### src/rtl/apb_master_arb_if.sv
// Requester command/response and APB bus signals of the two-port APB master/arbiter.
// The master modport is the arbiter's view; slave is the requesters' and APB slave's side.
interface apb_master_arb_if #(
  parameter int unsigned AWIDTH = 4,
  parameter int unsigned DWIDTH = 8
);
  logic              req_valid_0;
  logic              req_valid_1;
  logic              req_write_0;
  logic              req_write_1;
  logic [AWIDTH-1:0] req_addr_0;
  logic [AWIDTH-1:0] req_addr_1;
  logic [DWIDTH-1:0] req_wdata_0;
  logic [DWIDTH-1:0] req_wdata_1;
  logic              req_ready_0;
  logic              req_ready_1;
  logic              resp_valid_0;
  logic              resp_valid_1;
  logic [DWIDTH-1:0] resp_rdata;
  logic              resp_err;
  logic              PSEL;
  logic              PENABLE;
  logic              PWRITE;
  logic [AWIDTH-1:0] PADDR;
  logic [DWIDTH-1:0] PWDATA;
  logic [DWIDTH-1:0] PRDATA;
  logic              PREADY;
  logic              PSLVERR;

  modport master (
    input  req_valid_0, req_valid_1, req_write_0, req_write_1,
    input  req_addr_0, req_addr_1, req_wdata_0, req_wdata_1,
    output req_ready_0, req_ready_1, resp_valid_0, resp_valid_1, resp_rdata, resp_err,
    output PSEL, PENABLE, PWRITE, PADDR, PWDATA,
    input  PRDATA, PREADY, PSLVERR
  );

  modport slave (
    output req_valid_0, req_valid_1, req_write_0, req_write_1,
    output req_addr_0, req_addr_1, req_wdata_0, req_wdata_1,
    input  req_ready_0, req_ready_1, resp_valid_0, resp_valid_1, resp_rdata, resp_err,
    input  PSEL, PENABLE, PWRITE, PADDR, PWDATA,
    output PRDATA, PREADY, PSLVERR
  );
endinterface

### src/rtl/apb_master_arb.sv
// Two-port round-robin APB master: one outstanding SETUP/ACCESS transfer at a time.
// Optional ACCESS wait-state timeout enabled by defining APB_ARB_TIMEOUT_EN.
module apb_master_arb #(
  parameter int unsigned AWIDTH  = 4,
  parameter int unsigned DWIDTH  = 8,
  parameter int unsigned TIMEOUT = 15
) (
  input logic              PCLK,
  input logic              PRESETn,
  apb_master_arb_if.master bus
);

  typedef enum logic [1:0] {StIdle, StSetup, StAccess} state_e;

  state_e            state_q, state_d;
  logic              last_owner_q;
  logic              owner_q;
  logic              pwrite_q;
  logic [AWIDTH-1:0] paddr_q;
  logic [DWIDTH-1:0] pwdata_q;
  logic              resp_valid_0_q, resp_valid_1_q;
  logic [DWIDTH-1:0] resp_rdata_q;
  logic              resp_err_q;
  logic              grant_0, grant_1;
  logic              done, timeout;

  if (TIMEOUT < 1 || TIMEOUT > 255) begin : g_bad_timeout
    $error("apb_master_arb: TIMEOUT must be in 1..255");
  end

`ifdef APB_ARB_TIMEOUT_EN
  logic [7:0] wait_cnt_q;

  always_ff @(posedge PCLK or negedge PRESETn) begin
    if (!PRESETn) begin
      wait_cnt_q <= '0;
    end else if (state_q == StSetup) begin
      wait_cnt_q <= '0;
    end else if (state_q == StAccess && !bus.PREADY) begin
      wait_cnt_q <= wait_cnt_q + 8'd1;
    end
  end

  // PREADY on the limit cycle still wins over the abort.
  assign timeout = (state_q == StAccess) && !bus.PREADY && (wait_cnt_q == 8'(TIMEOUT));
`else
  assign timeout = 1'b0;
`endif

  always_comb begin
    state_d = state_q;
    grant_0 = 1'b0;
    grant_1 = 1'b0;
    done    = 1'b0;
    unique case (state_q)
      StIdle: begin
        // Tie goes to whichever requester did not own the previous transfer.
        grant_0 = bus.req_valid_0 && (!bus.req_valid_1 || last_owner_q);
        grant_1 = bus.req_valid_1 && !grant_0;
        if (grant_0 || grant_1) state_d = StSetup;
      end
      StSetup: state_d = StAccess;
      StAccess: begin
        if (bus.PREADY) begin
          done    = 1'b1;
          state_d = StIdle;
        end else if (timeout) begin
          state_d = StIdle;
        end
      end
      default: state_d = StIdle;
    endcase
  end

  always_ff @(posedge PCLK or negedge PRESETn) begin
    if (!PRESETn) begin
      state_q        <= StIdle;
      last_owner_q   <= 1'b1;
      owner_q        <= 1'b0;
      pwrite_q       <= 1'b0;
      paddr_q        <= '0;
      pwdata_q       <= '0;
      resp_valid_0_q <= 1'b0;
      resp_valid_1_q <= 1'b0;
      resp_rdata_q   <= '0;
      resp_err_q     <= 1'b0;
    end else begin
      state_q        <= state_d;
      resp_valid_0_q <= 1'b0;
      resp_valid_1_q <= 1'b0;
      if (grant_0 || grant_1) begin
        owner_q      <= grant_1;
        last_owner_q <= grant_1;
        pwrite_q     <= grant_1 ? bus.req_write_1 : bus.req_write_0;
        paddr_q      <= grant_1 ? bus.req_addr_1  : bus.req_addr_0;
        pwdata_q     <= grant_1 ? bus.req_wdata_1 : bus.req_wdata_0;
      end
      if (done || timeout) begin
        resp_valid_0_q <= !owner_q;
        resp_valid_1_q <= owner_q;
        resp_rdata_q   <= (done && !pwrite_q) ? bus.PRDATA : '0;
        resp_err_q     <= timeout || bus.PSLVERR;
      end
    end
  end

  // Gated by reset so nothing is accepted while the bus is held in reset.
  assign bus.req_ready_0  = grant_0 && PRESETn;
  assign bus.req_ready_1  = grant_1 && PRESETn;
  assign bus.resp_valid_0 = resp_valid_0_q;
  assign bus.resp_valid_1 = resp_valid_1_q;
  assign bus.resp_rdata   = resp_rdata_q;
  assign bus.resp_err     = resp_err_q;
  assign bus.PSEL         = (state_q != StIdle);
  assign bus.PENABLE      = (state_q == StAccess);
  assign bus.PWRITE       = pwrite_q;
  assign bus.PADDR        = paddr_q;
  assign bus.PWDATA       = pwdata_q;

endmodule
### src/flat_wrapper.sv
// flat-port wrapper written by rule: the top's interface ports become plain ports
module apb_master_arb_flat 
#(
  parameter int unsigned AWIDTH  = 4,
  parameter int unsigned DWIDTH  = 8,
  parameter int unsigned TIMEOUT = 15
)
  (PCLK, PRESETn, bus_req_valid_0, bus_req_valid_1, bus_req_write_0, bus_req_write_1, bus_req_addr_0, bus_req_addr_1, bus_req_wdata_0, bus_req_wdata_1, bus_req_ready_0, bus_req_ready_1, bus_resp_valid_0, bus_resp_valid_1, bus_resp_rdata, bus_resp_err, bus_PSEL, bus_PENABLE, bus_PWRITE, bus_PADDR, bus_PWDATA, bus_PRDATA, bus_PREADY, bus_PSLVERR);
  apb_master_arb_if #(.AWIDTH(AWIDTH), .DWIDTH(DWIDTH)) bus_i ();
  input logic PCLK;
  input logic PRESETn;
  input wire logic [$bits(bus_i.req_valid_0)-1:0] bus_req_valid_0;
  input wire logic [$bits(bus_i.req_valid_1)-1:0] bus_req_valid_1;
  input wire logic [$bits(bus_i.req_write_0)-1:0] bus_req_write_0;
  input wire logic [$bits(bus_i.req_write_1)-1:0] bus_req_write_1;
  input wire logic [$bits(bus_i.req_addr_0)-1:0] bus_req_addr_0;
  input wire logic [$bits(bus_i.req_addr_1)-1:0] bus_req_addr_1;
  input wire logic [$bits(bus_i.req_wdata_0)-1:0] bus_req_wdata_0;
  input wire logic [$bits(bus_i.req_wdata_1)-1:0] bus_req_wdata_1;
  output wire logic [$bits(bus_i.req_ready_0)-1:0] bus_req_ready_0;
  output wire logic [$bits(bus_i.req_ready_1)-1:0] bus_req_ready_1;
  output wire logic [$bits(bus_i.resp_valid_0)-1:0] bus_resp_valid_0;
  output wire logic [$bits(bus_i.resp_valid_1)-1:0] bus_resp_valid_1;
  output wire logic [$bits(bus_i.resp_rdata)-1:0] bus_resp_rdata;
  output wire logic [$bits(bus_i.resp_err)-1:0] bus_resp_err;
  output wire logic [$bits(bus_i.PSEL)-1:0] bus_PSEL;
  output wire logic [$bits(bus_i.PENABLE)-1:0] bus_PENABLE;
  output wire logic [$bits(bus_i.PWRITE)-1:0] bus_PWRITE;
  output wire logic [$bits(bus_i.PADDR)-1:0] bus_PADDR;
  output wire logic [$bits(bus_i.PWDATA)-1:0] bus_PWDATA;
  input wire logic [$bits(bus_i.PRDATA)-1:0] bus_PRDATA;
  input wire logic [$bits(bus_i.PREADY)-1:0] bus_PREADY;
  input wire logic [$bits(bus_i.PSLVERR)-1:0] bus_PSLVERR;
  assign bus_i.req_valid_0 = bus_req_valid_0;
  assign bus_i.req_valid_1 = bus_req_valid_1;
  assign bus_i.req_write_0 = bus_req_write_0;
  assign bus_i.req_write_1 = bus_req_write_1;
  assign bus_i.req_addr_0 = bus_req_addr_0;
  assign bus_i.req_addr_1 = bus_req_addr_1;
  assign bus_i.req_wdata_0 = bus_req_wdata_0;
  assign bus_i.req_wdata_1 = bus_req_wdata_1;
  assign bus_req_ready_0 = bus_i.req_ready_0;
  assign bus_req_ready_1 = bus_i.req_ready_1;
  assign bus_resp_valid_0 = bus_i.resp_valid_0;
  assign bus_resp_valid_1 = bus_i.resp_valid_1;
  assign bus_resp_rdata = bus_i.resp_rdata;
  assign bus_resp_err = bus_i.resp_err;
  assign bus_PSEL = bus_i.PSEL;
  assign bus_PENABLE = bus_i.PENABLE;
  assign bus_PWRITE = bus_i.PWRITE;
  assign bus_PADDR = bus_i.PADDR;
  assign bus_PWDATA = bus_i.PWDATA;
  assign bus_i.PRDATA = bus_PRDATA;
  assign bus_i.PREADY = bus_PREADY;
  assign bus_i.PSLVERR = bus_PSLVERR;
  apb_master_arb #(.AWIDTH(AWIDTH), .DWIDTH(DWIDTH), .TIMEOUT(TIMEOUT)) u_core (.PCLK(PCLK), .PRESETn(PRESETn), .bus(bus_i));
endmodule
### config.mk
export PLATFORM = asap7
export DESIGN_NAME = apb_master_arb_flat
export DESIGN_NICKNAME = d
export VERILOG_FILES = /design/src/rtl/apb_master_arb_if.sv /design/src/rtl/apb_master_arb.sv /design/src/flat_wrapper.sv
export SDC_FILE = /design/constraint.sdc
export NUM_CORES = 1
export LEC_CHECK = 0
export BUFFER_PORTS_ARGS = -buffer_cell BUFx4_ASAP7_75t_R
export CAP_MARGIN = 20
export CORE_MARGIN = 1.2
export CORE_UTILIZATION = 50
export CORNER = BC
export CTS_CLUSTER_DIAMETER = 25
export DETAILED_ROUTE_END_ITERATION = 10
export GPL_TIMING_DRIVEN = 0
export PLACE_DENSITY_LB_ADDON = 0.1
export SLEW_MARGIN = 20
export SYNTH_ARGS = -nofsm -noshare
export SYNTH_HDL_FRONTEND = slang
export SYNTH_SLANG_ARGS = --single-unit
### constraint.sdc
# times in ps, capacitances in fF
create_clock -name PCLK -period 300 [get_ports PCLK]
set_input_delay 30 -clock PCLK [delete_from_list [all_inputs] [get_ports PCLK]]
set_output_delay 30 -clock PCLK [all_outputs]
set_load 0.5 [all_outputs]
### asap7_excerpts/config.mk
# Excerpt of asap7/config.mk
# A value set with ?= is a default, which the design's own settings replace.
export DONT_USE_CELLS          = *x1p*_ASAP7* *xp*_ASAP7*
export DONT_USE_CELLS          += SDF* ICG*
export MIN_ROUTING_LAYER       ?= M2
export MIN_CLK_ROUTING_LAYER   ?= M4
export MAX_ROUTING_LAYER       ?= M7
### asap7_excerpts/tech.lef
# Excerpt of asap7/lef/asap7_tech_1x_201209.lef
LAYER M1
  TYPE ROUTING ;
  DIRECTION VERTICAL ;
  PITCH 0.036 ;
  WIDTH 0.018 ;
END M1
LAYER M2
  TYPE ROUTING ;
  DIRECTION HORIZONTAL ;
  WIDTH 0.018 ;
  PITCH 0.045 0.036 ;
END M2
LAYER M3
  TYPE ROUTING ;
  DIRECTION VERTICAL ;
  PITCH 0.036 ;
  WIDTH 0.018 ;
END M3
LAYER M4
  TYPE ROUTING ;
  DIRECTION HORIZONTAL ;
  PITCH 0.048 ;
  WIDTH 0.024 ;
END M4
LAYER M5
  TYPE ROUTING ;
  DIRECTION VERTICAL ;
  PITCH 0.048 ;
  WIDTH 0.024 ;
END M5
LAYER M6
  TYPE ROUTING ;
  DIRECTION HORIZONTAL ;
  PITCH 0.064 ;
  WIDTH 0.032 ;
END M6
LAYER M7
  TYPE ROUTING ;
  DIRECTION VERTICAL ;
  PITCH 0.064 ;
  WIDTH 0.032 ;
  TYPE ROUTING ;
  DIRECTION VERTICAL ;
END M7
# Excerpt of asap7/lef/asap7sc7p5t_28_R_1x_220121a.lef
SITE asap7sc7p5t
  CLASS CORE ;
  SIZE 0.054 BY 0.270 ;
END asap7sc7p5t
### asap7_excerpts/setRC.tcl
# Excerpt of asap7/setRC.tcl
# Resistance in kohm and capacitance in fF, per um of wire. Final timing uses extracted values instead.
set_layer_rc -layer M2 -resistance 4.62311E-02 -capacitance 1.84542E-01
set_layer_rc -layer M3 -resistance 3.63251E-02 -capacitance 1.53955E-01
set_layer_rc -layer M4 -resistance 2.03083E-02 -capacitance 1.89434E-01
set_layer_rc -layer M5 -resistance 1.93005E-02 -capacitance 1.71593E-01
set_layer_rc -layer M6 -resistance 1.18619E-02 -capacitance 1.76146E-01
set_layer_rc -layer M7 -resistance 1.25311E-02 -capacitance 1.47030E-01
set_wire_rc -signal -resistance 3.23151E-02 -capacitance 1.73323E-01
set_wire_rc -clock -resistance 5.13971E-02 -capacitance 1.44549E-01
### asap7_excerpts/cells.lib
/* Parts of the Liberty data used for synthesis and timing (excerpt, values as in the source).
   Cells: for some kinds of gate, the type with the most total area after synthesis of run 1. Some
   cells of the worst setup path after synthesis of run 1 are included. Some of that path's arcs
   have their delay table, with only the index points near the path's slews and loads. Where several
   tables fit an arc's edges, the slowest sets its delay; tables that set no delay on this path are
   left out. All files have the units and conditions of the first. Everything else is left out. */
/* asap7/lib/NLDM/asap7sc7p5t_AO_RVT_FF_nldm_211120.lib.gz */
library (asap7sc7p5t_AO_RVT_FF_nldm_211120) {
  delay_model : table_lookup;
  capacitive_load_unit (1,ff);
  leakage_power_unit : "1pW";
  time_unit : "1ps";
  voltage_unit : "1V";
  nom_temperature : 0;
  nom_voltage : 0.77;
  operating_conditions (PVT_0P77V_0C) {
    process : 1;
    temperature : 0;
    voltage : 0.77;
  }
  lu_table_template (delay_template_7x7_x1) {
    variable_1 : input_net_transition;
    variable_2 : total_output_net_capacitance;
  }
  cell (AO21x1_ASAP7_75t_R) {
    area : 0.08748;
    leakage_power () {
      value : 82.0151;
    }
    pin (Y) {
      direction : output;
      function : "(A1 * A2) + (B)";
      max_capacitance : 46.08;
    }
    pin (A1) {
      direction : input;
      capacitance : 0.620008;
    }
    pin (A2) {
      direction : input;
      capacitance : 0.634173;
    }
    pin (B) {
      direction : input;
      capacitance : 0.634463;
    }
  }
  cell (AOI211x1_ASAP7_75t_R) {
    area : 0.17496;
    pin (Y) {
      direction : output;
      function : "(!A1 * !B * !C) + (!A2 * !B * !C)";
      max_capacitance : 46.08;
      timing () {
        related_pin : "B";
        timing_sense : negative_unate;
        timing_type : combinational;
        when : "(!A1 * A2 * !C)";
        cell_fall (delay_template_7x7_x1) {
          index_1 ("10, 20, 40");
          index_2 ("2.88, 5.76, 11.52");
          values ( \
            "13.2801, 20.0345, 33.3394", \
            "16.5034, 23.271, 36.5158", \
            "21.5133, 29.5156, 42.9439" \
          );
        }
      }
    }
    pin (A1) {
      direction : input;
      capacitance : 0.91577;
    }
    pin (A2) {
      direction : input;
      capacitance : 0.997;
    }
    pin (B) {
      direction : input;
      capacitance : 0.975073;
    }
    pin (C) {
      direction : input;
      capacitance : 1.05968;
    }
  }
}
/* asap7/lib/NLDM/asap7sc7p5t_INVBUF_RVT_FF_nldm_220122.lib.gz */
library (asap7sc7p5t_INVBUF_RVT_FF_nldm_211120) {
  lu_table_template (delay_template_7x7_x1) {
    variable_1 : input_net_transition;
    variable_2 : total_output_net_capacitance;
  }
  cell (BUFx3_ASAP7_75t_R) {
    area : 0.08748;
    pin (Y) {
      direction : output;
      function : "A";
      max_capacitance : 92.16;
      timing () {
        related_pin : "A";
        timing_sense : positive_unate;
        timing_type : combinational;
        cell_fall (delay_template_7x7_x1) {
          index_1 ("40, 80");
          index_2 ("2.88, 5.76, 11.52");
          values ( \
            "23.1935, 26.0286, 30.9357", \
            "29.7985, 32.795, 37.8172" \
          );
        }
      }
    }
    pin (A) {
      direction : input;
      capacitance : 0.693513;
    }
  }
}
/* asap7/lib/NLDM/asap7sc7p5t_OA_RVT_FF_nldm_211120.lib.gz */
library (asap7sc7p5t_OA_RVT_FF_nldm_211120) {
  cell (OA22x2_ASAP7_75t_R) {
    area : 0.1458;
    leakage_power () {
      value : 128.565;
    }
    pin (Y) {
      direction : output;
      function : "(A1 * B1) + (A1 * B2) + (A2 * B1) + (A2 * B2)";
      max_capacitance : 92.16;
    }
    pin (A1) {
      direction : input;
      capacitance : 0.610814;
    }
    pin (A2) {
      direction : input;
      capacitance : 0.649591;
    }
    pin (B1) {
      direction : input;
      capacitance : 0.563203;
    }
    pin (B2) {
      direction : input;
      capacitance : 0.618206;
    }
  }
}
/* asap7/lib/NLDM/asap7sc7p5t_SIMPLE_RVT_FF_nldm_211120.lib.gz */
library (asap7sc7p5t_SIMPLE_RVT_FF_nldm_250407) {
  lu_table_template (delay_template_7x7) {
    variable_1 : input_net_transition;
    variable_2 : total_output_net_capacitance;
  }
  cell (AND2x2_ASAP7_75t_R) {
    area : 0.08748;
    cell_leakage_power : 91.3895;
    leakage_power () {
      value : 91.3895;
    }
    pin (Y) {
      direction : output;
      function : "(A * B)";
      max_capacitance : 92.16;
      timing () {
        related_pin : "B";
        timing_sense : positive_unate;
        timing_type : combinational;
        cell_fall (delay_template_7x7) {
          index_1 ("10, 20");
          index_2 ("1.44, 2.88");
          values ( \
            "15.5715, 17.8149", \
            "18.7696, 20.9977" \
          );
        }
      }
    }
    pin (A) {
      direction : input;
      capacitance : 0.565527;
    }
    pin (B) {
      direction : input;
      capacitance : 0.577011;
    }
  }
  cell (NAND2x2_ASAP7_75t_R) {
    area : 0.1458;
    pin (Y) {
      direction : output;
      function : "(!A) + (!B)";
      max_capacitance : 92.16;
      timing () {
        related_pin : "B";
        timing_sense : negative_unate;
        timing_type : combinational;
        cell_rise (delay_template_7x7) {
          index_1 ("10, 20, 40");
          index_2 ("1.44, 2.88, 5.76");
          values ( \
            "7.92297, 10.0419, 14.0515", \
            "10.1703, 12.9648, 17.418", \
            "13.4707, 17.103, 22.9483" \
          );
        }
      }
    }
    pin (A) {
      direction : input;
      capacitance : 2.09909;
    }
    pin (B) {
      direction : input;
      capacitance : 2.22176;
    }
  }
}
/* asap7/lib/NLDM/asap7sc7p5t_SEQ_RVT_FF_nldm_220123.lib */
library (asap7sc7p5t_SEQ_RVT_FF_nldm_220123) {
  cell (DFFASRHQNx1_ASAP7_75t_R) {
    area : 0.37908;
    leakage_power () {
      value : 190.671;
    }
    pin (QN) {
      direction : output;
      function : "IQN";
      max_capacitance : 46.08;
    }
    pin (CLK) {
      direction : input;
      capacitance : 0.503152;
    }
    pin (D) {
      direction : input;
      capacitance : 0.623429;
    }
    pin (RESETN) {
      direction : input;
      capacitance : 0.802909;
    }
    pin (SETN) {
      direction : input;
      capacitance : 1.16446;
    }
    ff (IQN,IQNN) {
      clear : "!SETN";
      clocked_on : "CLK";
      next_state : "!D";
      preset : "!RESETN";
    }
  }
}
[After elaboration in Yosys (flattened, before gate mapping)]
Index checks and enable logic that the tools add are counted.
Storage, ports and cells
  output and inout port bits: 28
  word-level logic and storage cells: 42
  flip-flop bits (word level): 28
  input port bits: 40
Cells by class
  eq/ne operators: 4
  mux-type cells: 13
  reduce and logical (&&, ||, !) cells: 15
Operator list (number)
  8-bit two-way mux: 2
  1-bit two-way mux: 7
  2-bit case mux with 3 select lines: 1
  1-bit logical AND: 5
  1-bit zero test: 4
  2-bit two-way mux: 2
  4-bit two-way mux: 1
  2-bit by 1-bit inequality test with 1-bit output, second input constant: 2
  1-bit logical OR: 3
  2-bit by 1-bit equality test with 1-bit output, second input constant: 1
  2-bit equality test, second input constant: 1
  2-bit zero test: 1
  2-bit AND reduction: 1
  2-bit nonzero test: 1

[Logic depth before layout (Yosys ltp)]
Gate-level depths: netlist of run 1.
  depth after elaboration: 8
  gate-level depth with buffers: 5
  mapped depth without buffers: 4

[Worst setup path after synthesis of run 1]
Ideal clock, no wire load.
  path type: register to output
  from: reg u_core.state_q[0]
  to: out bus_req_ready_1
  arrival: 134.2 ps
  cell stages (with the launch flop): 5
  data required time: 270.0 ps
  setup slack: 135.8 ps
  path buffers: 1
  path through: DFFASRHQNx1 NAND2x2 AOI211x1 BUFx3 AND2x2
On the way
  word-level cells in the longest chain between the ends: 3
Ends and longest elaborated chain
  start: declaration: line apb_master_arb.sv:15  | state_e state_q, state_d;
  start signal: assignment: line apb_master_arb.sv:77  | state_q <= StIdle;
  start signal: assignment: line apb_master_arb.sv:88  | state_q <= state_d;
  2-bit zero test: line apb_master_arb.sv:55  | unique case (state_q)
  1-bit two-way mux: line apb_master_arb.sv:55
  1-bit logical AND: line apb_master_arb.sv:109  | assign bus.req_ready_1 = grant_1 && PRESETn;
  end: declaration: line flat_wrapper.sv:21  | output wire logic [$bits(bus_i.req_ready_1)-1:0] bus_req_ready_1;
No other way between the ends.

[Final worst setup path of run 1]
Same ends and word-level chain as after synthesis.

[Use of the excerpt's cells after synthesis of run 1]
Cells by type
  DFFASRHQNx1: number 28, area 10.614 um2
  AO21x1: number 21, area 1.837 um2
  OA22x2: number 11, area 1.604 um2
  AND2x2: number 17, area 1.487 um2
  AOI211x1: number 1, area 0.175 um2
  BUFx3: number 2, area 0.175 um2
  NAND2x2: number 1, area 0.146 um2
  other types (14): number 58, area 4.184 um2
  all cells: number 139, area 20.222 um2

[Cell delays on the worst setup path before layout of run 1]
Ideal clock, no wire load.
Launch
  path type: register to output
  launch clock arrival: 0.0 ps
Arcs
  DFFASRHQNx1: timing arc CLK -> QN, edges rise -> fall, input slew 0.0 ps, fanout 5, output load 5.16 fF, arc delay 52.9 ps
  NAND2x2: timing arc B -> Y, edges fall -> rise, input slew 37.6 ps, fanout 5, output load 4.30 fF, arc delay 19.4 ps
  AOI211x1: timing arc B -> Y, edges rise -> fall, input slew 22.8 ps, fanout 6, output load 3.87 fF, arc delay 19.6 ps
  BUFx3: timing arc A -> Y, edges fall -> fall, input slew 44.4 ps, fanout 10, output load 5.92 fF, arc delay 26.9 ps
  AND2x2: timing arc B -> Y, edges fall -> fall, input slew 14.2 ps, fanout 1, output load 0.50 fF, arc delay 15.5 ps
End of the path
  arrival: 134.2 ps
  data required time: 270.0 ps
  setup slack: 135.8 ps

==> results.txt, run 1 <==
- The run finished with clean final reports.
* Pwr Total: 0.752 mW
- Worst Tran Pin Value: 59.1 ps
- Cell types with the largest area share after synthesis: DFFASRHQNx1_ASAP7_75t_R, AO21x1_ASAP7_75t_R, OA22x2_ASAP7_75t_R
* Area share of xor/xnor cells in the synthesized design: 0
- The first global-routing pass estimated 719 um of wire.
- For the finished layout, the period the worst path requires is 238 ps.
* Distinct cell type count after synthesis: 21
- Io pins: 68
* Number of buffers inserted during clock tree synthesis: 3
- Minimum setup slack after placement: 107 ps
* Max Freq: 4200 MHz
* Type of the worst setup path: reg -> out
- Total area of multi-input combinational cells: slightly below 8 um^2
- In this run the cell area of the synthesized design comes to 20.2 um^2.
- Core Region: around 37 um^2
- R2R Path Start: u_core.state_q[0]
* H-tree Lvls: 1
- Global routing finished with a remaining overflow of 0.
- Max-Slew Margin vs Limit: 0.815
* Number of buffers added to fix hold violations after cts: 1
- The floorplan has 22 rows.
- Final setup violation count: 0
- The tree is rooted in a BUFx2_ASAP7_75t_R.
- Clock transition at the register clock pins on the worst setup and hold paths after CTS: 35 ps
- In the routed design, unresolved DRC markers number 0.
- In this run the critical register-to-register path is captured at u_core.bus.PADDR[1].
- Of the post-synthesis cell area, the dominant cell type holds 0.525.
* Post-synthesis cell count: 139
* Number of inserted diodes: 0
- Of the total synthesized cell area, the portion taken by full adders, half adders and majority gates is 0.
- The first TritonRoute pass finished after 4 iterations.
- The worst hold path passes through 2 cells.
- Bufs on Longest Clock Path: 2
- After routing the design area is 30.0 um^2.
- Across all layers, the routed design uses about 1500 vias.
- In the final layout, the share of cells above drive strength 1 is 0.466.
- Simple-gate portion of the synthesized area: 0.159
- In this run the mean area of a mapped cell was 0.145 um^2.
- For this run, the number of Yosys warnings is 1.
- Measured along the x axis, the die boundary spans around 8.8 um.
* Area added between synthesis and finish: 48.3%
* Sequential cell area: 10.6 um^2
- Entering global routing, the biggest net connects 31 pins.
- The net count of the finished layout is 279.
- The share of the synthesized area in compound gates (AO/OA/AOI/OAI) was 0.225.
- Via count of the first global-routing pass: 1592
- For the worst-skew pair, the clock arrives at the later sink with an insertion delay of 38 ps.
- Antenna-violating nets left: 0
* Maximum vdd ir drop: slightly above 0.007 V
- The placed instances occupy a cell area of 29.5 um^2.
- Total Die Area: between 70 and 80 um^2
* Y dimension of the die: 8.76 um
- Setup repair bufs after CTS: 0
- Hold violation total from the final report: 0
- Max Slew Vio Count: 0
* Number of filler cells placed in the layout: 187
* Initial cell density of the core: 0.543
* Final worst slack: 61.9 ps
- Element type at the critical path end: primary output
- Dividing total power by cell area gives a power density of 25100 nW/um^2.
- Hold path startpoint: bus_req_wdata_1[1]
- In this run the tool buffered the top-level ports with 67 buffer cells.
- Clock sinks: 28
- Of all cell types, the one taking the most synthesized area is DFFASRHQNx1_ASAP7_75t_R.
- For this block, the routed nets add up to ~440 um of wire.
- Max-cap violations in this run came to 0.
* Worst R2R Setup Slack: between 100 and 150 ps
* Routed wirelength normalized by instance count: 1.55 um
- Leakage power: 15.1 nW
* Number of synthesized register bits: 28
- Post-route core utilization: 0.806
* Startpoint Class: flip-flop
* Dominant combinational cell family by area after synthesis: compound AO/OA/AOI/OAI gates
- The share of the Yosys chip area taken by registers is 0.525.
* Crit Path Max Fanout: 10
- Setup repair after global routing left no endpoint under its margin.
- At the worst endpoint, the arrival time is about 210 ps.
- Routability cong.: 0.507
- Summed over all nets, the half-perimeter wirelength after detailed placement is 363 um.
* Vias per cell: 5.49
* Capture endpoint of the worst hold path: u_core.bus.PWDATA[1]
* Hold/Removal Path Class: in -> reg
- Across the routed clock network, the largest skew measured is 3.87 ps.
* Setup TNS: 0 ps
- Detailed Route Iter0 Violations: 22
- CTS tree: done
* Global router's overall resource usage: 0.0725
* CTS resizes: 0
- STA puts the critical path data required time at 270 ps.
- Worst Reg-to-Reg Cells: 4
- Post-route fraction of the period consumed by the critical path: 0.794
Yosys cell counts, drive strengths merged:
master     count
AO21          21
AO211          1
OA21           2
BUF            6
AND3           9
AND2          17
NAND2          5
INV           29
OR3            2
NOR3           1
OAI21          2
NOR2           1
OA22          11
AO22           2
TIEHI          1
AOI211         1
DFFASRHQN     28
report_power, final:
| part | internal (mW) | switching (mW) |
|---|---|---|
| registers | 0.232 | 0.0292 |
| logic | 0.262 | 0.159 |
| clock network | 0.0288 | 0.0411 |
| total | 0.523 | 0.229 |
stage by stage:
stage          hold slack [ps]  std cells
6_report                  6.68        282
3_5_place_dp              40.2        277
2_1_floorplan             4.21        166
5_1_grt                   5.06        282
4_1_cts                   7.03        282
3_3_place_gp              40.4        277
layout make-up:
type,instances,area share
Tap cell,44,0.0428
Clock buffer,4,0.0131
Timing Repair Buffer,68,0.230
Sequential cell,28,0.354
Multi-Input combinational cell,75,0.259
Tie cell,28,0.0408
Inverter,29,0.0423
Buffer,6,0.0180
critical path, stage by stage (launching register included):
cell and delay (ps):
DFFASRHQNx1_ASAP7_75t_R 62, NAND2x2_ASAP7_75t_R 21, AOI211x1_ASAP7_75t_R 22, BUFx3_ASAP7_75t_R 29
AND2x2_ASAP7_75t_R 17, BUFx4_ASAP7_75t_R 18
routing by layer:
metal	global-route usage	vias to the layer above	share of wire	wire length [um]
M3	0.151	123	0.47	205
M5	0.0360	0	0.066	29
M6	0	0	0	0
M7	0	-	0	0
M1	-	617	-	-
M4	0.0405	33	0.13	56
M2	0.129	775	0.33	146
worst max-delay path by stage:
stage | to | slack [ps] | start | depth (start not counted)
after floorplan | bus_req_ready_1 | 136 | u_core.state_q[0] | 4
after global placement | bus_req_ready_1 | 108 | u_core.state_q[0] | 5
after detailed placement | bus_req_ready_1 | 107 | u_core.state_q[0] | 5
after CTS | bus_req_ready_1 | 61 | u_core.state_q[0] | 5
after global routing | bus_req_ready_1 | 50 | u_core.state_q[0] | 5
final | bus_req_ready_1 | 62 | u_core.state_q[0] | 5
state kept, by name, indices dropped and copies added, names as in the netlist:
| name | flops |
|---|---|
| u_core.state_q | 2 |
| u_core.bus.PWDATA | 8 |
| u_core.bus.resp_rdata | 8 |
| u_core.bus.PWRITE | 1 |
| u_core.bus.resp_valid_1 | 1 |
| u_core.bus.resp_valid_0 | 1 |
| u_core.bus.resp_err | 1 |
| u_core.owner_q | 1 |
| u_core.last_owner_q | 1 |
| u_core.bus.PADDR | 4 |
cell usage in the layout (no fill, tap or decap), types with 2 or more instances in the layout:
| cell type | synthesis | layout |
|---|---|---|
| OA21x2_ASAP7_75t_R | 2 | 2 |
| AND3x1_ASAP7_75t_R | 9 | 9 |
| BUFx2_ASAP7_75t_R | 3 | 7 |
| AND2x2_ASAP7_75t_R | 17 | 17 |
| AO22x1_ASAP7_75t_R | 2 | 2 |
| INVx1_ASAP7_75t_R | 29 | 29 |
| BUFx4_ASAP7_75t_R | 0 | 67 |
| TIEHIx1_ASAP7_75t_R | 1 | 28 |
| AO21x1_ASAP7_75t_R | 21 | 21 |
| OA22x2_ASAP7_75t_R | 11 | 11 |
| DFFASRHQNx1_ASAP7_75t_R | 28 | 28 |
| BUFx3_ASAP7_75t_R | 2 | 2 |
| OAI21x1_ASAP7_75t_R | 2 | 2 |
| NAND2x1_ASAP7_75t_R | 4 | 4 |
logic make-up (layout without fill, tap and decap cells):
kind of cell,count (synthesis),in the layout
other cells,1,28
simple gates,35,35
compound gates,40,40
flops,28,28
buf+inv,35,107
Note: power is estimated with default switching activity, not from simulation.
==> run 2: changes to the inputs <==
ABC_AREA = 1   (was not set)
clock period = 250 ps   (was 300 ps; I/O delays follow)
==> run 2 against run 1 <==
Against the previous run: area after synthesis is 20% higher; largest power group unchanged; flip-flop and latch count unchanged; largest cell class unchanged; count of clock-buffer cells in the layout down 1; highest routed layer unchanged; clock skew fell by 0.85 ps.
==> results.txt, run 2 <==
- Crit Path Max Fanout: 10
- Initial cell density of the core: 0.522
- The number of antenna diodes in the final layout is 0.
- Global-route wire length before repair: 798 um
- Number of buffers inserted during clock tree synthesis: 3
- Crit path largest cell delay: 51 ps
- Hold Worst Slack: 0.798 ps
* Commonest non-fill, non-tap cells in the layout: BUFx4_ASAP7_75t_R, INVx1_ASAP7_75t_R, DFFASRHQNx1_ASAP7_75t_R, TIEHIx1_ASAP7_75t_R
- For this design the static power due to leakage is 16.0 nW.
* Cell types with the largest area share after synthesis: DFFASRHQNx1_ASAP7_75t_R, OAI21x1_ASAP7_75t_R, NAND2x1_ASAP7_75t_R
* Async set or reset register ratio after synthesis: 1.00
- 68 I/O pins were placed.
- DR vias: 1806
- The clock net in this run drives a total of 28 sinks.
- Element type at the critical path end: primary output
- In this run, the number of DRC markers left after iteration 0 of detailed routing was 18.
- Data arrival time of the worst path: 207 ps
* Bufs on Longest Clock Path: 2
- Number of synthesized register bits: 28
* Residual overflow from global routing: 0
- Total Die Area: 88.0 um^2
* Critical path required time: 225 ps
- Broken down by cell family, the worst path's largest delay share belongs to buffers and inverters.
- Adding up every negative setup slack in the final design gives 0 ps.
- The worst register-to-register path begins at u_core.state_q[0].
- The core region is roughly 47 um^2.
- Port buffering added 67 buffers.
- After clock tree synthesis, the clock-pin slew on the worst setup and hold paths is 33 ps.
- Derived from the worst setup path, the maximum achievable clock frequency is 4320 MHz.
* Final setup violation count: 0
* Final layout net count: 329
* Largest net degree at the start of global routing: 31
* Routed length on M3: 233 um
- Cell accounting for the most synthesized area: DFFASRHQNx1_ASAP7_75t_R
- Most common cell after layout, fill and taps aside: BUFx4_ASAP7_75t_R
- DRC violations left: 0
- Total wire length: around 480 um
- Summed over all nets, the half-perimeter wirelength after detailed placement is 379 um.
- Yosys warnings: 1
- For this design the ratio of total power to cell area is 27800 nW/um^2.
- Vias per cell: 5.36
* Area added between synthesis and finish: 42.8%
* Flip-flop cell with the highest count after synthesis: DFFASRHQNx1_ASAP7_75t_R
- Post-layout instance area: between 30 and 40 um^2
- For this run, the register share of the synthesized area comes to 0.436.
* Routability cong.: 0.518
- The worst register-to-register path has a depth of 6.
* Ratio of cells with drive above 1 in the final layout: 0.334
* Proportion of netlist area held by the largest area contributor: 0.436
- Cell-by-cell trace of the critical path: AOI21x1 -> BUFx3 -> BUFx3 -> NOR2x1 -> AND2x2 -> BUFx4
* Post-route fraction of the period consumed by the critical path: 0.926
- For this run, the total global-route usage over all layers was measured as 0.0709.
- Maximum vdd ir drop: 0.00576 V
- Distinct cell type count after synthesis: 19
- Hold violation total from the final report: 0
- The path class of the tightest hold or removal check is in -> async.
- The max-slew violation count is 0.
- Via count of the first global-routing pass: approximately 1800
- Worst Tran Pin Value: 71.1 ps
* Routed wirelength normalized by instance count: approximately 1.4 um
- Setup repair bufs after CTS: 0
* Post-DP Area: 33.8 um^2
- The most critical setup path has its startpoint at u_core.last_owner_q.
- TritonCTS built the clock tree.
- M2 wire length: approximately 170 um
- In this run the horizontal extent of the chip is 9.38 um.
- Most repeated cell in the gate-level netlist after synthesis: INVx1_ASAP7_75t_R
- Setup repair after global routing left no endpoint under its margin.
* Setup skew after layout: 3.02 ps
- Type of the worst setup path: reg -> out
* Final critical-path required period: 232 ps
* Post-synthesis cell count: 180
* Post-route core utilization: 0.746
* Worst-skew pair later-pin latency: 37 ps
- H-tree Lvls: 1
- In this run the remaining antenna-violating nets after routing total 0.
- STA classifies the critical path startpoint as a flip-flop.
- Worst R2R Setup Slack: 67 ps
* Critical R2R Capture: u_core.bus.PADDR[1]
- Post-synthesis instance area: ~24 um^2
- On the critical path, the stage with the largest delay is an instance of DFFASRHQNx1_ASAP7_75t_R.
* Commonest cells in the synthesized netlist: INVx1_ASAP7_75t_R, DFFASRHQNx1_ASAP7_75t_R, NAND2x1_ASAP7_75t_R, OAI21x1_ASAP7_75t_R, NOR3x1_ASAP7_75t_R
- Avg Synthesized Cell Area: 0.135 um^2
- Counting stages on the worst path, the most repeated cell is BUFx3_ASAP7_75t_R.
- The root buffer cell chosen for the clock tree is BUFx2_ASAP7_75t_R.
* Initial DRT Pass Iterations: 3
* Total M4 wirelength after detailed routing: about 48 um
- The run finished with clean final reports.
- In this run the core area contains 25 standard-cell rows.
- Across the run, the number of max-cap violations was 0.
- Y dimension of the die: ~9.4 um
* CP bufs+invs: 3
* Max-Slew Margin vs Limit: 0.778
==> run 2: cell types whose count changed after synthesis, sizes merged, moves of 2 or more <==
cell and change:
OAI21 +25, AND2 -11, OA21 -2, BUF +2, OR3 -2, NAND2 +22, AO22 -2, OA22 -11
OAI22 +8, AO21 -17, NOR3 +12, INV +23, AND3 -7
==> run 2: worst max path at each step <==
stage / endpoint / slack (ps) / depth (start not counted)
after floorplan: u_core.bus.PADDR[3] / 84 / 6
after global placement: bus_req_ready_1 / 62 / 8
after detailed placement: bus_req_ready_1 / 61 / 8
after CTS: bus_req_ready_1 / 19 / 6
after global routing: bus_req_ready_1 / 10 / 6
final: bus_req_ready_1 / 18 / 6
==> run 2: logic make-up after synthesis <==
| kind of cell | after synthesis | synth area share |
|---|---|---|
| buf+inv | 60 | 0.133 |
| simple gates | 51 | 0.233 |
| compound gates | 40 | 0.196 |
| flops | 28 | 0.436 |
| other cells | 1 | 0.00180 |
==> run 2: routing by layer <==
layer | part of all wire | GRT usage
M7 | 0 | 0
M2 | 0.35 | 0.145
M6 | 0 | 0
M5 | 0.061 | 0.0311
M3 | 0.49 | 0.139
M4 | 0.10 | 0.0317
==> run 2: layout make-up <==
| class | count | area, um^2 |
|---|---|---|
| fillers | 249 | 11.9 |
| flip-flops and latches | 28 | 10.6 |
| multi-input cells | 91 | 10.5 |
| repair buffers | 77 | 7.57 |
| inverters | 52 | 2.33 |
| well taps | 50 | 1.46 |
| tie cells | 28 | 1.22 |
| plain buffers | 8 | 0.919 |
| clock buffers | 3 | 0.219 |
==> run 2: stage by stage <==
step                      setup WS (ps)  power (mW)  cells
final                              18.4       0.967    337
after detailed placement           61.1       0.909    324
after global placement             61.8       0.905    324
after CTS                          18.6       0.973    335
after floorplan                    83.6       0.706    207
after global routing               10.1        1.01    337
==> run 2: where the power goes <==
part	switching [mW]	internal, mW
Combinational	0.276	0.295
Sequential	0.0505	0.280
Clock	0.0484	0.0166
==> run 2: repair_timing <==
| action | in CTS | in global routing |
|---|---|---|
| gates resized for setup | 0 | 0 |
| hold buffers | 8 | 2 |
| endpoints found under the hold margin | 34 | 2 |
==> run 2: worst reg2reg max path, stage delays in order, from the launching register on <==
cell                     delay, ps
DFFASRHQNx1_ASAP7_75t_R         64
AND2x4_ASAP7_75t_R              23
OAI21x1_ASAP7_75t_R             28
INVx5_ASAP7_75t_R               19
BUFx12f_ASAP7_75t_R             18
NAND2x1_ASAP7_75t_R             11
OAI21x1_ASAP7_75t_R              9
==> run 3: changes to the inputs <==
CORE_UTILIZATION = 51   (was 50)
==> run 3 against run 2 <==
Against the previous run: fmax is essentially flat; utilization rose by 0.74 points; largest cell class unchanged; clock power is 8.9% higher; highest routed layer unchanged; critical path depth stayed put.
==> results.txt, run 3 (synthesis gave the netlist of run 2 again) <==
- The number of global-route vias before repair is 1841.
* Io pins: 68
- In this run the static leakage power is roughly 16 nW.
- Once detailed placement completed, the half-perimeter wirelength came to 376 um.
- Outcome: finished, final reports clean
- After the last flow step, the layout net total stands at 329.
* Antenna-violating nets left: 0
- Across the VDD grid, the largest voltage drop is between 0.007 and 0.008 V.
- Data arrival time of the worst path: 207 ps
* Max-Slew Margin vs Limit: 0.770
* Setup TNS: 0 ps
- Final setup violation count: 0
- Leaving out fill and tap cells, the most frequent cells in the layout are BUFx4_ASAP7_75t_R, INVx1_ASAP7_75t_R, DFFASRHQNx1_ASAP7_75t_R, TIEHIx1_ASAP7_75t_R.
- Post-route core utilization: 0.753
- Across the routed clock network, the largest skew measured is roughly 4.3 ps.
- Total Die Area: ~87 um^2
* Power per Cell Area: around 28000 nW/um^2
- Routed wirelength normalized by instance count: 1.37 um
- Routability cong.: between 0.5 and 0.6
- Bufs on Longest Clock Path: 2
- After clock tree synthesis, the flow added hold-fix buffers numbering 9.
- The final layout contains routed wiring with a total length of 462 um.
- Setup repair after global routing left no endpoint under its margin.
- Hold/Removal Path Class: in -> async
- CTS resizes: 0
* Y dimension of the die: 9.31 um
* Number of filler cells placed in the layout: 257
* Initial cell density of the core: 0.526
- DRC violations left: 0
* Detailed Route Iter0 Violations: 28
* Max Slew Vio Count: 0
- Total of max-cap violations: 0
- Final critical-path required period: around 230 ps
- Core Region: about 46 um^2
* Width of the die: between 9 and 10 um
* Initial DRT Pass Iterations: 2
- Critical path required time: 225 ps
- At the pin with the least slew margin, the transition time is ~74 ps.
* H-tree Lvls: 1
* Standard-cell rows: 25
- Setup repair bufs after CTS: 0
* Clock sinks: 28
* Hold violation total from the final report: 0
- Clock transition at the register clock pins on the worst setup and hold paths after CTS: 35 ps
- The critical path is of the reg -> out type.
- Post-route fraction of the period consumed by the critical path: 0.926
- Max Freq: about 4300 MHz
- The first global-routing pass estimated 783 um of wire.
* Element type at the critical path end: primary output
* Number of buffers inserted during clock tree synthesis: 3
- Buffers placed on the I/O ports in this run total 67.
* DR vias: 1818
* Worst-skew pair later-pin latency: 39 ps
* Area added between synthesis and finish: 43.1%
- In the final layout, the share of cells above drive strength 1 is 0.337.
- Number of inserted diodes: 0
- Most common cell after layout, fill and taps aside: BUFx4_ASAP7_75t_R
- Vias per cell: 5.38
* Global router's overall resource usage: 0.0697
- In this run the clock root is driven by a BUFx2_ASAP7_75t_R.
- For this run the aggregate overflow at the end of global routing stands at 0.
- Largest net degree at the start of global routing: 31
- Of all nets on the critical path, the largest fanout is 10.
- CTS tree: done
- STA classifies the critical path startpoint as a flip-flop.
- Worst R2R Setup Slack: 65 ps
run 3: cell types whose count changed in the layout (fill, tap and decap cells not counted), sizes merged:
| cell | previous run | this run |
|---|---|---|
| INV | 52 | 53 |
run 3: path summary, 6_finish.rpt:
kind / startpoint / cells after the start / endpoint
hold reg to reg: u_core.bus.resp_rdata[5] / 1 / u_core.bus.resp_rdata[5]
max in group asynchronous: PRESETn / 2 / u_core.last_owner_q
hold / removal: PRESETn / 2 / u_core.bus.resp_rdata[1]
setup / recovery: u_core.last_owner_q / 6 / bus_req_ready_1
min in group PCLK: bus_req_wdata_1[4] / 3 / u_core.bus.PWDATA[4]
setup reg to reg: u_core.state_q[0] / 6 / u_core.bus.PADDR[0]
run 3: critical path, cell delays in order (launching register included):
cell and delay (ps):
DFFASRHQNx1_ASAP7_75t_R 51, AOI21x1_ASAP7_75t_R 10, BUFx3_ASAP7_75t_R 23, BUFx3_ASAP7_75t_R 28
NOR2x1_ASAP7_75t_R 16, AND2x2_ASAP7_75t_R 20, BUFx4_ASAP7_75t_R 18
run 3: cell type report:
| type | count | area, um^2 | area share |
|---|---|---|---|
| buffer | 8 | 0.919 | 0.0263 |
| clock buffer | 3 | 0.219 | 0.00627 |
| clock inverter | 1 | 0.0729 | 0.00209 |
| inverter | 52 | 2.33 | 0.0669 |
| multi-input combinational | 91 | 10.5 | 0.300 |
| sequential | 28 | 10.6 | 0.304 |
| tap | 50 | 1.46 | 0.0418 |
| tie | 28 | 1.22 | 0.0351 |
| timing repair buffer | 77 | 7.57 | 0.217 |
run 3: per-stage QoR:
stage               hold slack, ps  total power, mW  cells  worst slack (ps)  area (um^2)
floorplan                   -0.792            0.706    207              83.6         25.5
global placement              36.2            0.904    324              62.6         33.8
detailed placement            35.7            0.909    324              62.1         33.8
CTS                          0.498            0.981    337              18.8         34.8
global route                  1.64             1.02    338              10.7         34.9
finish                        1.24            0.972    338              18.5         34.9
run 3: metal layers:
metal	vias to the layer above	GRT usage	routed length, um
M6	0	0	0
M2	931	0.140	153
M1	729	-	-
M5	0	0.0325	34
M3	119	0.136	218
M7	-	0	0
M4	39	0.0340	55
run 3: power breakdown:
| group | switching, mW | internal, mW |
|---|---|---|
| clock network | 0.0517 | 0.0190 |
| registers | 0.0504 | 0.280 |
| logic | 0.276 | 0.295 |
